### src/rtl/mfc_bus_sequencer.sv
// Purpose : one load/store request at a time to RAM over the four-phase MFA/MFC handshake; dword is split into two word beats.
// Latency : accept edge T, ramMFA high from T, done one cycle after MFC drops (aligned word with MFC one cycle after MFA: done at T+4).
// Backpressure: req_ready is high only in S_IDLE; requests while busy, including the S_DONE cycle, are ignored and not queued.
//
// Ports:
//   Clk, reset (synchronous, active-high)
//   req/req_rw/req_size/req_addr/req_wdata : request side, accepted when req && req_ready
//   req_ready, done, err, rdata            : status and read data back to the control unit
//   ramMFA/ramRW/ramAddress/ramDataSize/ramDataOut/ramDataIn/ramMFC : RAM handshake side
//
// Optional feature: define BUS_TIMEOUT_EN to abort an S_WAIT that lasts TIMEOUT cycles
// without ramMFC (err=1, any remaining dword beat skipped). Without it, S_WAIT waits forever.

module mfc_bus_sequencer #(
    parameter int ADDR_W  = 9,
    parameter int DATA_W  = 32,
    parameter int TIMEOUT = 15
) (
    input  logic                Clk,
    input  logic                reset,
    input  logic                req,
    input  logic                req_rw,
    input  logic [1:0]          req_size,
    input  logic [ADDR_W-1:0]   req_addr,
    input  logic [2*DATA_W-1:0] req_wdata,
    output logic                req_ready,
    output logic                done,
    output logic                err,
    output logic [2*DATA_W-1:0] rdata,
    output logic                ramMFA,
    output logic                ramRW,
    output logic [ADDR_W-1:0]   ramAddress,
    output logic [1:0]          ramDataSize,
    output logic [DATA_W-1:0]   ramDataOut,
    input  logic [DATA_W-1:0]   ramDataIn,
    input  logic                ramMFC
);

    typedef enum logic [1:0] {
        S_IDLE = 2'd0,
        S_WAIT = 2'd1,
        S_REL  = 2'd2,
        S_DONE = 2'd3
    } state_t;

    localparam logic [1:0] SZ_BYTE  = 2'b00;
    localparam logic [1:0] SZ_HALF  = 2'b01;
    localparam logic [1:0] SZ_WORD  = 2'b10;
    localparam logic [1:0] SZ_DWORD = 2'b11;

    state_t              state;
    state_t              stateNext;
    logic                accept;
    logic                capture;
    logic                nextBeat;
    logic                timeoutHit;
    logic                misaligned;
    logic                beat;
    logic                errQ;
    logic [1:0]          sizeQ;
    logic [DATA_W-1:0]   wdataHiQ;

    // Alignment is judged on the raw request so a bad access never enters S_WAIT.
    always_comb begin
        misaligned = 1'b0;
        case (req_size)
            SZ_HALF:  misaligned = req_addr[0];
            SZ_WORD:  misaligned = |req_addr[1:0];
            SZ_DWORD: misaligned = |req_addr[2:0];
            default:  misaligned = 1'b0;
        endcase
    end

`ifdef BUS_TIMEOUT_EN
    localparam int TimerW = $clog2(TIMEOUT + 1);
    logic [TimerW-1:0] timer;
    logic              timerExpired;

    assign timerExpired = (timer == TimerW'(TIMEOUT - 1));

    // Counts completed S_WAIT cycles; restarts on every entry to S_WAIT.
    always_ff @(posedge Clk) begin
        if (reset) begin
            timer <= '0;
        end else if (accept || nextBeat) begin
            timer <= '0;
        end else if (state == S_WAIT) begin
            timer <= timer + 1'b1;
        end
    end
`else
    logic timerExpired;
    assign timerExpired = 1'b0;
`endif

    always_comb begin
        stateNext  = state;
        accept     = 1'b0;
        capture    = 1'b0;
        nextBeat   = 1'b0;
        timeoutHit = 1'b0;
        case (state)
            S_IDLE: begin
                if (req) begin
                    accept    = 1'b1;
                    stateNext = misaligned ? S_DONE : S_WAIT;
                end
            end
            S_WAIT: begin
                // MFC already high on entry counts as completion.
                if (ramMFC) begin
                    capture   = 1'b1;
                    stateNext = S_REL;
                end else if (timerExpired) begin
                    timeoutHit = 1'b1;
                    stateNext  = S_DONE;
                end
            end
            S_REL: begin
                // Hold off until MFC falls so MFA is never raised against a high MFC.
                if (!ramMFC) begin
                    if ((sizeQ == SZ_DWORD) && !beat) begin
                        nextBeat  = 1'b1;
                        stateNext = S_WAIT;
                    end else begin
                        stateNext = S_DONE;
                    end
                end
            end
            S_DONE:  stateNext = S_IDLE;
            default: stateNext = S_IDLE;
        endcase
    end

    always_ff @(posedge Clk) begin
        if (reset) begin
            state       <= S_IDLE;
            beat        <= 1'b0;
            errQ        <= 1'b0;
            sizeQ       <= SZ_BYTE;
            wdataHiQ    <= '0;
            rdata       <= '0;
            ramRW       <= 1'b1;
            ramAddress  <= '0;
            ramDataSize <= SZ_BYTE;
            ramDataOut  <= '0;
        end else begin
            state <= stateNext;

            if (accept) begin
                beat        <= 1'b0;
                errQ        <= misaligned;
                sizeQ       <= req_size;
                wdataHiQ    <= req_wdata[2*DATA_W-1:DATA_W];
                rdata       <= '0;
                ramRW       <= req_rw;
                ramAddress  <= req_addr;
                ramDataSize <= (req_size == SZ_DWORD) ? SZ_WORD : req_size;
                ramDataOut  <= req_wdata[DATA_W-1:0];
            end

            // rdata was cleared at accept, so narrow reads land zero-extended.
            if (capture && ramRW) begin
                case (sizeQ)
                    SZ_BYTE:  rdata[DATA_W-1:0] <= DATA_W'(ramDataIn[7:0]);
                    SZ_HALF:  rdata[DATA_W-1:0] <= DATA_W'(ramDataIn[15:0]);
                    SZ_WORD:  rdata[DATA_W-1:0] <= ramDataIn;
                    default: begin
                        if (beat) begin
                            rdata[2*DATA_W-1:DATA_W] <= ramDataIn;
                        end else begin
                            rdata[DATA_W-1:0] <= ramDataIn;
                        end
                    end
                endcase
            end

            // Second dword beat: next word address, wrapping within the address space.
            if (nextBeat) begin
                beat       <= 1'b1;
                ramAddress <= ramAddress + ADDR_W'(DATA_W / 8);
                ramDataOut <= wdataHiQ;
            end

            if (timeoutHit) begin
                errQ <= 1'b1;
            end
        end
    end

    assign req_ready = (state == S_IDLE);
    assign done      = (state == S_DONE);
    assign err       = (state == S_DONE) && errQ;
    assign ramMFA    = (state == S_WAIT);

endmodule
### config.mk
export PLATFORM = ihp-sg13g2
export DESIGN_NAME = mfc_bus_sequencer
export DESIGN_NICKNAME = d
export VERILOG_FILES = /design/src/rtl/mfc_bus_sequencer.sv
export SDC_FILE = /design/constraint.sdc
export NUM_CORES = 1
export LEC_CHECK = 0
export BUFFER_PORTS_ARGS = -buffer_cell sg13g2_buf_2
export CORE_ASPECT_RATIO = 1.2
export CORE_MARGIN = 22
export CORE_UTILIZATION = 55
export CTS_BUF_LIST = sg13g2_buf_8
export CTS_CLUSTER_DIAMETER = 120
export DETAILED_ROUTE_END_ITERATION = 10
export GPL_TIMING_DRIVEN = 0
export PLACE_DENSITY_LB_ADDON = 0.12
export SLEW_MARGIN = 20
export SYNTH_ARGS = -nofsm -noshare
export SYNTH_HDL_FRONTEND = slang
export SYNTH_SLANG_ARGS = --single-unit
### constraint.sdc
create_clock -name Clk -period 2.05 [get_ports Clk]
set_input_delay 0.3075 -clock Clk [delete_from_list [all_inputs] [get_ports Clk]]
set_output_delay 0.3075 -clock Clk [all_outputs]
set_load 0.1 [all_outputs]
==> flow_summary.json, run 1 <==
{
  "outcome": "finished with violations",
  "failed_checks": "max-fanout violations",
  "finalWeightedCongestion": 0.570,
  "die_h_um": 207,
  "taps": 0,
  "drc": 0,
  "clk_pin_slew_worst_paths_ps": 30,
  "start_util_pct": 56.5,
  "io_pins": 224,
  "fp-row-count": 42,
  "finalSetupTns_ps": 0,
  "fmax_mhz": 580,
  "dr_total_vias": 6217,
  "final_cells": 1171,
  "drt-total-wl_um": 30900,
  "ys.flop_type": "dfrbpq_1",
  "cp_common_cell": "buf_1",
  "synth_cell_type_count": 28,
  "crit_chain": "nor2b_1, and4_1, buf_1, buf_8, buf_1, buf_4, buf_1, nor2_1, nor3_1",
  "drv_slew": 0,
  "crit_path_max_incr_delay_ps": 210,
  "synth_largest_area_cell": "dfrbpq_1",
  "place.port_buffers": 222,
  "synth_seq_cells": 145,
  "dp_hpwl_um": 25000,
  "cts_resized": 0,
  "via_per_inst": 5.31,
  "netlist_area_um2": 12100,
  "drt_iter0_markers": 311,
  "area_growth_pct": 38.5,
  "dp_slack_ps": 241,
  "power_leakage_nw": 401,
  "crit_arrival_ps": 1880,
  "setup_ws_ps": 324,
  "postRouteAntennaNets": 0,
  "drive_gt1_share_pct": 26.3,
  "finalCriticalPeriod_ps": 1730,
  "drv_fanout": 1,
  "setup_viol": 0,
  "antenna_cells": 0,
  "grt_max_degree": 17,
  "intPower_w": 0.00605,
  "yosysWarnings": 1,
  "rsz0062_at_grt": "no",
  "dieArea_um2": 37100,
  "post-route-period-util_pct": 84.2,
  "clock_sinks": 145,
  "grt.total_usage_pct": 11.2,
  "p_switching_w": 0.00156,
  "insertion_delay_ps": 300,
  "grt_pass1_wl_um": 45500,
  "num-nets-final": 1270,
  "postSynthAreaPerCell_um2": 17.6,
  "drv_cap": 0,
  "finalClockSkew_ps": 5.18,
  "root_buffer": "buf_8",
  "grt.overflow.total": 0,
  "dp_cells": 1104,
  "clkPwrFrac_pct": 35.2,
  "cts_buffer_depth": 3,
  "cp.required_ps": 2200,
  "synthMostInstantiatedCell": "dfrbpq_1",
  "min_path_type": "in2reg",
  "power_frac_comb_pct": 11.7,
  "yosys-top-cells-count": "dfrbpq_1 (145), nand2_1 (119), nor2_1 (98)",
  "finalHoldViolCount": 0,
  "hold_buffers": 0,
  "switching_share_pct": 20.5,
  "grt_pass1_vias": 6368,
  "startpoint_type": "register",
  "antenna_found_initial": 0,
  "end_kind": "register",
  "first_pass_iters": 5,
  "cp_max_fo": 8,
  "cts_tree": "done",
  "worstMarginPinSlew_ps": 252,
  "power.density_nw_per_um2": 453,
  "numCtsBuffers": 49,
  "cts_setup_buffers": 0,
  "worst-path-buf-inv": 5,
  "htree_levels": 5,
  "maxSlewHeadroom_pct": 89.9,
  "seqPwrFrac_pct": 53.1,
  "die_x_um": 180,
  "synthCells": 689,
  "slowest_stage": "dfrbpq_1",
  "post_synth_main_area_contributors": "dfrbpq_1 (59%), nand2_1 (7.1%), a21oi_1 (6.4%), nor2_1 (5.9%), mux2_1 (5.2%)",
  "yosysSeqAreaShare_pct": 58.6,
  "fillCellCount": 948,
  "crit_type": "reg2reg",
  "path_delay_family": "buffers and inverters",
  "coreArea_um2": 21500,
  "ir_drop_uv": 11700,
  "yosysTopAreaCellShare_pct": 58.6,
  "routedWlPerCell_um": 26.4
}
==> worst paths after layout <==
| path | start | endpoint | slack [ps] | cells past startpoint |
|---|---|---|---|---|
| worst max-delay path | state[1] | ramDataOut[28] | 320 | 9 |
| worst min-delay path | req_wdata[62] | wdataHiQ[30] | 170 | 3 |
| worst max register to register | state[1] | ramDataOut[28] | 320 | 9 |
| worst min register to register | ramAddress[1] | ramAddress[1] | 290 | 2 |
==> through the flow <==
stage / area [um^2] / utilization [%] / hold slack [ps] / power, W
2_1_floorplan: 13200 / - / 277 / 0.00468
3_3_place_gp: 15200 / 70.7 / 282 / 0.00491
3_5_place_dp: 15500 / 72.3 / 286 / 0.00495
4_1_cts: 16800 / 78.1 / 156 / 0.00762
5_1_grt: 16800 / 78.2 / 156 / 0.00783
6_report: 16800 / 78.2 / 174 / 0.00761
==> placed cells by master (no fill, tap or decap) <==
cell type and count:
buf_4 8, nand2_1 119, nor2b_1 2, inv_1 22, nor4_1 1, a21oi_1 85
o21ai_1 5, nor2_2 6, mux2_1 35, nor3_1 34, a22oi_1 29, buf_8 55
tiehi 145, buf_1 82, a221oi_1 3, nor2_1 98, nor2b_2 1, a21o_1 1
buf_2 236, and2_1 6, nand3b_1 1, a21oi_2 1, or2_2 1, nand3_1 44
nand4_1 2, dfrbpq_1 145, and4_1 3, or2_1 1
==> kinds of logic (layout without fill, tap and decap cells) <==
kind of cell	count (synthesis)	after routing	share of synthesized area, %
other	1	145	0.0598
buffers and inverters	65	403	5.28
flip-flops	145	145	58.6
AO/OA/AOI/OAI	124	124	9.91
AND/OR/NAND/NOR	319	319	21.0
multiplexers	35	35	5.24
==> routing by layer <==
layer	share of wire, %	wire, um	global-route usage (%)	up-vias
Metal1	-	-	-	3272
Metal2	56	17300	29.8	2792
Metal3	40	12500	16.0	153
Metal4	3.8	1170	0.600	0
Metal5	0	0	0	-
==> power groups by stage <==
stage	clock (W)	combinational, W	sequential, W
final	0.00268	0.000888	0.00405
after CTS	0.00270	0.000884	0.00404
after global placement	0	0.000837	0.00407
after global routing	0.00282	0.000956	0.00405
after detailed placement	0	0.000878	0.00407
after floorplan	0	0.000360	0.00432
==> worst register-to-register path, delay by kind of cell (launching register included) <==
family	cells	stage delay (ps)
AND/OR/NAND/NOR	4	600
buffers and inverters	5	760
flip-flops	1	210
==> registers in the layout, indices dropped and copies added (netlist names) <==
signal	cells
beat	1
sizeQ	1
rdata	64
state	2
ramDataSize	2
errQ	1
ramDataOut	32
wdataHiQ	32
ramRW	1
ramAddress	9
==> layout make-up <==
class	instances	area, um^2	share of cell area, %
buffer	58	602	3.58
clock buffer	49	1160	6.88
clock inverter	15	81.6	0.486
inverter	7	38.1	0.227
multi-input combinational	478	4380	26.1
sequential	145	7100	42.3
tie	145	1050	6.26
timing repair buffer	274	2390	14.2
Note: power is estimated with default switching activity, not from simulation.
==> inputs of run 2 (changes only) <==
CORE_UTILIZATION = 53   (was 55)
clock period = 1.6 ns   (was 2.05 ns; I/O delays follow)
==> flow_summary.json, run 2 (same netlist as run 1, synthesis figures left out) <==
{
  "largest_reg_flops": 64,
  "htree_levels": 5,
  "grt.overflow.total": 0,
  "switching_share_pct": 20.5,
  "antenna_cells": 0,
  "power_frac_comb_pct": 11.7,
  "die_x_um": 182,
  "hold_buffers": 0,
  "clock_sinks": 145,
  "end_kind": "register",
  "coreArea_um2": 22400,
  "largestRegisters": "rdata x64, ramDataOut x32, wdataHiQ x32",
  "maxSlewHeadroom_pct": 90.2,
  "cp.required_ps": 1770,
  "cts_tree": "done",
  "drc": 0,
  "intPower_w": 0.00776,
  "taps": 0,
  "place.port_buffers": 222,
  "worst-r2r-setup-slack_ps": 100,
  "fin_util_pct": 75.2,
  "cp_max_fo": 8,
  "regArea_um2": 7100,
  "fp-row-count": 43,
  "drt_iter0_markers": 257,
  "drv_fanout": 1,
  "post-route-period-util_pct": 93.7,
  "start_util_pct": 54.2,
  "area_growth_pct": 38.9,
  "num-nets-final": 1273,
  "dp_cells": 1106,
  "cts_buffer_depth": 3,
  "multi_input_area_um2": 4390,
  "setup_viol": 0,
  "drv_slew": 0,
  "min_path_type": "in2reg",
  "finalWeightedCongestion": 0.594,
  "grt.total_usage_pct": 10.7,
  "min_from": "req_wdata[60]",
  "routedWlPerCell_um": 26.1,
  "outcome": "finished with violations",
  "dieArea_um2": 38200,
  "hold_depth": 3,
  "crit_type": "reg2reg",
  "crit_arrival_ps": 1670,
  "drv_cap": 0,
  "via_per_inst": 5.25,
  "numCtsBuffers": 49,
  "layout_commonest_cell": "buf_2",
  "dr_total_vias": 6161,
  "finalSetupTns_ps": 0,
  "clk_pin_slew_worst_paths_ps": 30,
  "drt-total-wl_um": 30700,
  "io_pins": 224,
  "startpoint_type": "register",
  "grt_pass1_vias": 6284,
  "min_delay_worst_endpoint": "wdataHiQ[28]",
  "failed_checks": "max-fanout violations",
  "p_switching_w": 0.00200,
  "first_pass_iters": 4,
  "layout_common_cells": "buf_2 (244), dfrbpq_1 (145), tiehi (145)",
  "worst-path-buf-inv": 4,
  "drive_gt1_share_pct": 27.1,
  "finalHoldViolCount": 0,
  "fmax_mhz": 667,
  "root_buffer": "buf_8",
  "holdWs_ps": 108,
  "final_cells": 1174,
  "postRouteAntennaNets": 0,
  "timing.rr.end": "rdata[15]",
  "path_delay_family": "simple AND/OR/NAND/NOR gates",
  "antenna_found_initial": 0,
  "die_h_um": 210,
  "crit_chain": "nand3_1, and4_1, buf_8, buf_2, nor2_2, buf_8, buf_1, a22oi_1, nor2_2",
  "dp_hpwl_um": 25200,
  "fillCellCount": 1038,
  "regMostFlops": "rdata",
  "power_leakage_nw": 451,
  "insertion_delay_ps": 300,
  "grt_pass1_wl_um": 45600,
  "finalClockSkew_ps": 5.18,
  "finalCriticalPeriod_ps": 1500,
  "grt_max_degree": 17,
  "worstMarginPinSlew_ps": 246,
  "crit_path_max_incr_delay_ps": 240,
  "seqPwrFrac_pct": 53.1,
  "ir_drop_uv": 8790,
  "slowest_stage": "dfrbpq_1",
  "clkPwrFrac_pct": 35.2,
  "power.density_nw_per_um2": 579,
  "reg2reg_from": "ramDataSize[1]",
  "ff2ff_path_depth": 9
}
[run 2: worst max path at each step]
stage | start | endpoint | slack (ps) | cells after the start
5_1_grt | ramDataSize[1] | rdata[15] | -0.9 | 9
2_1_floorplan | state[0] | rdata[56] | 140 | 7
6_report | ramDataSize[1] | rdata[15] | 100 | 9
4_1_cts | state[1] | state[1] | 5 | 9
3_5_place_dp | sizeQ[0] | rdata[27] | -60 | 10
3_3_place_gp | reset | rdata[27] | 310 | 4
[run 2: power by group through the flow]
stage          Clock (W)  Combinational (W)  Sequential (W)
6_report         0.00343            0.00115         0.00518
5_1_grt          0.00363            0.00123         0.00519
4_1_cts          0.00346            0.00114         0.00518
3_5_place_dp           0            0.00113         0.00522
3_3_place_gp           0            0.00108         0.00521
2_1_floorplan          0           0.000462         0.00553
[run 2: worst register-to-register path: stages, from the launching register on]
cell      delay [ps]
dfrbpq_1         240
nand3_1          170
and4_1           150
buf_8             80
buf_2            110
nor2_2           140
buf_8            110
buf_1            190
a22oi_1          130
nor2_2            50
[run 2: per-stage QoR]
| step | total power (W) | cell area (um^2) | setup slack, ps |
|---|---|---|---|
| final | 0.00976 | 16800 | 101 |
| after detailed placement | 0.00635 | 15600 | -64.8 |
| after CTS | 0.00978 | 16800 | 5.20 |
| after global routing | 0.0101 | 16800 | -0.898 |
| after floorplan | 0.00600 | 13200 | 142 |
| after global placement | 0.00629 | 15200 | 312 |
[run 2: area by class of cell]
type / count / area share, %
tie: 145 / 6.25
clock inverter: 15 / 0.485
sequential: 145 / 42.2
clock buffer: 49 / 6.86
buffer: 58 / 3.58
timing repair buffer: 277 / 14.4
multi-input combinational: 478 / 26.0
inverter: 7 / 0.226
[run 2: layer usage]
layer	up-vias	wire [um]	GRT usage (%)
Metal4	2	988	0.257
Metal2	2768	17000	28.4
Metal5	-	26	0
Metal3	115	12600	15.6
Metal1	3276	-	-
[run 2: repair_timing]
action                                  in CTS  in global routing
endpoints found under the setup margin      39                 49
pin swaps                                    1                  1
resized for setup                            2                  7
cloned                                       0                  0
setup buffers                                1                  2
==> inputs of run 3 (changes only) <==
CORE_UTILIZATION = 40   (was 53)
SLEW_MARGIN = default   (was 20)
==> flow_summary.json, run 3 (same netlist as run 1, synthesis figures left out) <==
{
  "wl_metal3_um": 13800,
  "start_util_pct": 40.4,
  "wl_metal4_um": 803,
  "worst-r2r-setup-slack_ps": 120,
  "wl_metal2_um": 17100,
  "insertion_delay_ps": 300,
  "dp_slack_ps": -113,
  "grt.overflow.total": 0,
  "place.port_buffers": 222,
  "routedWlPerCell_um": 27.0,
  "layout_commonest_cell": "buf_2",
  "area_growth_pct": 39.0,
  "finalCriticalPeriod_ps": 1480,
  "drc": 0,
  "grt_pass1_wl_um": 46400,
  "grt_pass1_vias": 6302,
  "layout_common_cells": "buf_2 (244), dfrbpq_1 (145), tiehi (145)",
  "rsz0062_at_grt": "no",
  "cts_buffer_depth": 3,
  "total_power_w": 0.00974,
  "dieArea_um2": 47700,
  "regMostFlops": "rdata",
  "power_frac_comb_pct": 11.8,
  "fin_util_pct": 56.2,
  "dp_hpwl_um": 26300,
  "end_kind": "register",
  "switching_share_pct": 20.4,
  "clkPwrFrac_pct": 35.0,
  "io_pins": 224,
  "cts_tree": "done",
  "antenna_cells": 0,
  "largest_reg_flops": 64,
  "hold_buffers": 0,
  "power_leakage_nw": 903,
  "first_pass_iters": 4,
  "numCtsBuffers": 49,
  "finalClockSkew_ps": 4.63,
  "taps": 0,
  "cp.required_ps": 1780,
  "die_h_um": 235,
  "drv_fanout": 1,
  "failed_checks": "max-fanout violations",
  "outcome": "finished with violations",
  "startpoint_type": "register",
  "grt_max_degree": 17,
  "setup_ws_ps": 119,
  "worstMarginPinSlew_ps": 258,
  "min_path_type": "in2reg",
  "die_x_um": 203,
  "largestRegisters": "rdata x64, ramDataOut x32, wdataHiQ x32",
  "seqPwrFrac_pct": 53.2,
  "dr_total_vias": 6064,
  "fmax_mhz": 675,
  "root_buffer": "buf_8",
  "finalHoldViolCount": 0,
  "coreArea_um2": 30000,
  "crit_type": "reg2reg",
  "crit_arrival_ps": 1660,
  "num-nets-final": 1275,
  "post-route-period-util_pct": 92.5,
  "finalSetupTns_ps": 0,
  "cp_max_fo": 8,
  "drt-total-wl_um": 31700,
  "p_switching_w": 0.00198,
  "htree_levels": 5,
  "final_cells": 1176,
  "drv_cap": 0,
  "via_per_inst": 5.16,
  "power.density_nw_per_um2": 578,
  "drt_iter0_markers": 246,
  "postRouteAntennaNets": 0,
  "intPower_w": 0.00776,
  "grt.total_usage_pct": 8.88,
  "antenna_found_initial": 0,
  "clk_pin_slew_worst_paths_ps": 30,
  "fillCellCount": 1752,
  "clock_sinks": 145,
  "ir_drop_uv": 11200,
  "maxSlewHeadroom_pct": 89.7,
  "drive_gt1_share_pct": 27.0,
  "drv_slew": 0,
  "fp-row-count": 50,
  "setup_viol": 0,
  "finalWeightedCongestion": 0.583,
  "dp_cells": 1107
}
==> run 3: cell count changes in the layout (fill, tap and decap cells not counted), sizes merged <==
cell / change
buf: +2
==> run 3: final cells by class <==
cell class                 instances  area (um^2)  share of cell area [%]
buffer                            58          602                    3.57
clock buffer                      49         1160                    6.85
clock inverter                    15         81.6                   0.484
inverter                           7         38.1                   0.226
multi-input combinational        478         4390                    26.0
sequential                       145         7100                    42.1
tie                              145         1050                    6.24
timing repair buffer             279         2440                    14.5
==> run 3: path summary, 6_finish.rpt <==
check,start,endpoint,cells after the start
setup / recovery,state[0],rdata[15],9
hold / removal,req_wdata[36],wdataHiQ[4],3
setup reg to reg,state[0],rdata[15],9
hold reg to reg,errQ,errQ,2
==> run 3: per-stage QoR <==
| step | hold slack (ps) | cell area [um^2] |
|---|---|---|
| after global routing | 78.7 | 16900 |
| after global placement | 285 | 15200 |
| final | 110 | 16900 |
| after floorplan | 277 | 13200 |
| after CTS | 87.8 | 16800 |
| after detailed placement | 290 | 15600 |
==> run 3: repair_timing <==
action	in CTS	in global routing
setup buffers	2	3
hold endpoints to repair	0	0
setup endpoints to repair	42	59
gates resized for setup	2	7
gates cloned	0	0
pin swaps	2	0
==> run 3: routing by layer <==
layer | global-route usage (%) | share of wire [%] | up-vias
Metal5 | 0 | 0.050 | -
Metal3 | 13.8 | 44 | 104
Metal4 | 0 | 2.5 | 5
Metal1 | - | - | 3278
Metal2 | 22.7 | 54 | 2677
==> run 3: power groups by stage <==
stage	clock network (W)	registers, W	logic [W]
global route	0.00365	0.00519	0.00124
CTS	0.00347	0.00518	0.00115
finish	0.00341	0.00518	0.00115
floorplan	0	0.00553	0.000462
detailed placement	0	0.00522	0.00114
global placement	0	0.00522	0.00110
==> run 3: worst max-delay path, stage by stage (launching register included) <==
cell,delay (ps)
dfrbpq_1,250
nor2b_2,180
and4_1,200
buf_8,80
buf_2,120
nor2_2,90
buf_8,90
buf_1,160
a22oi_1,140
nor2_2,40
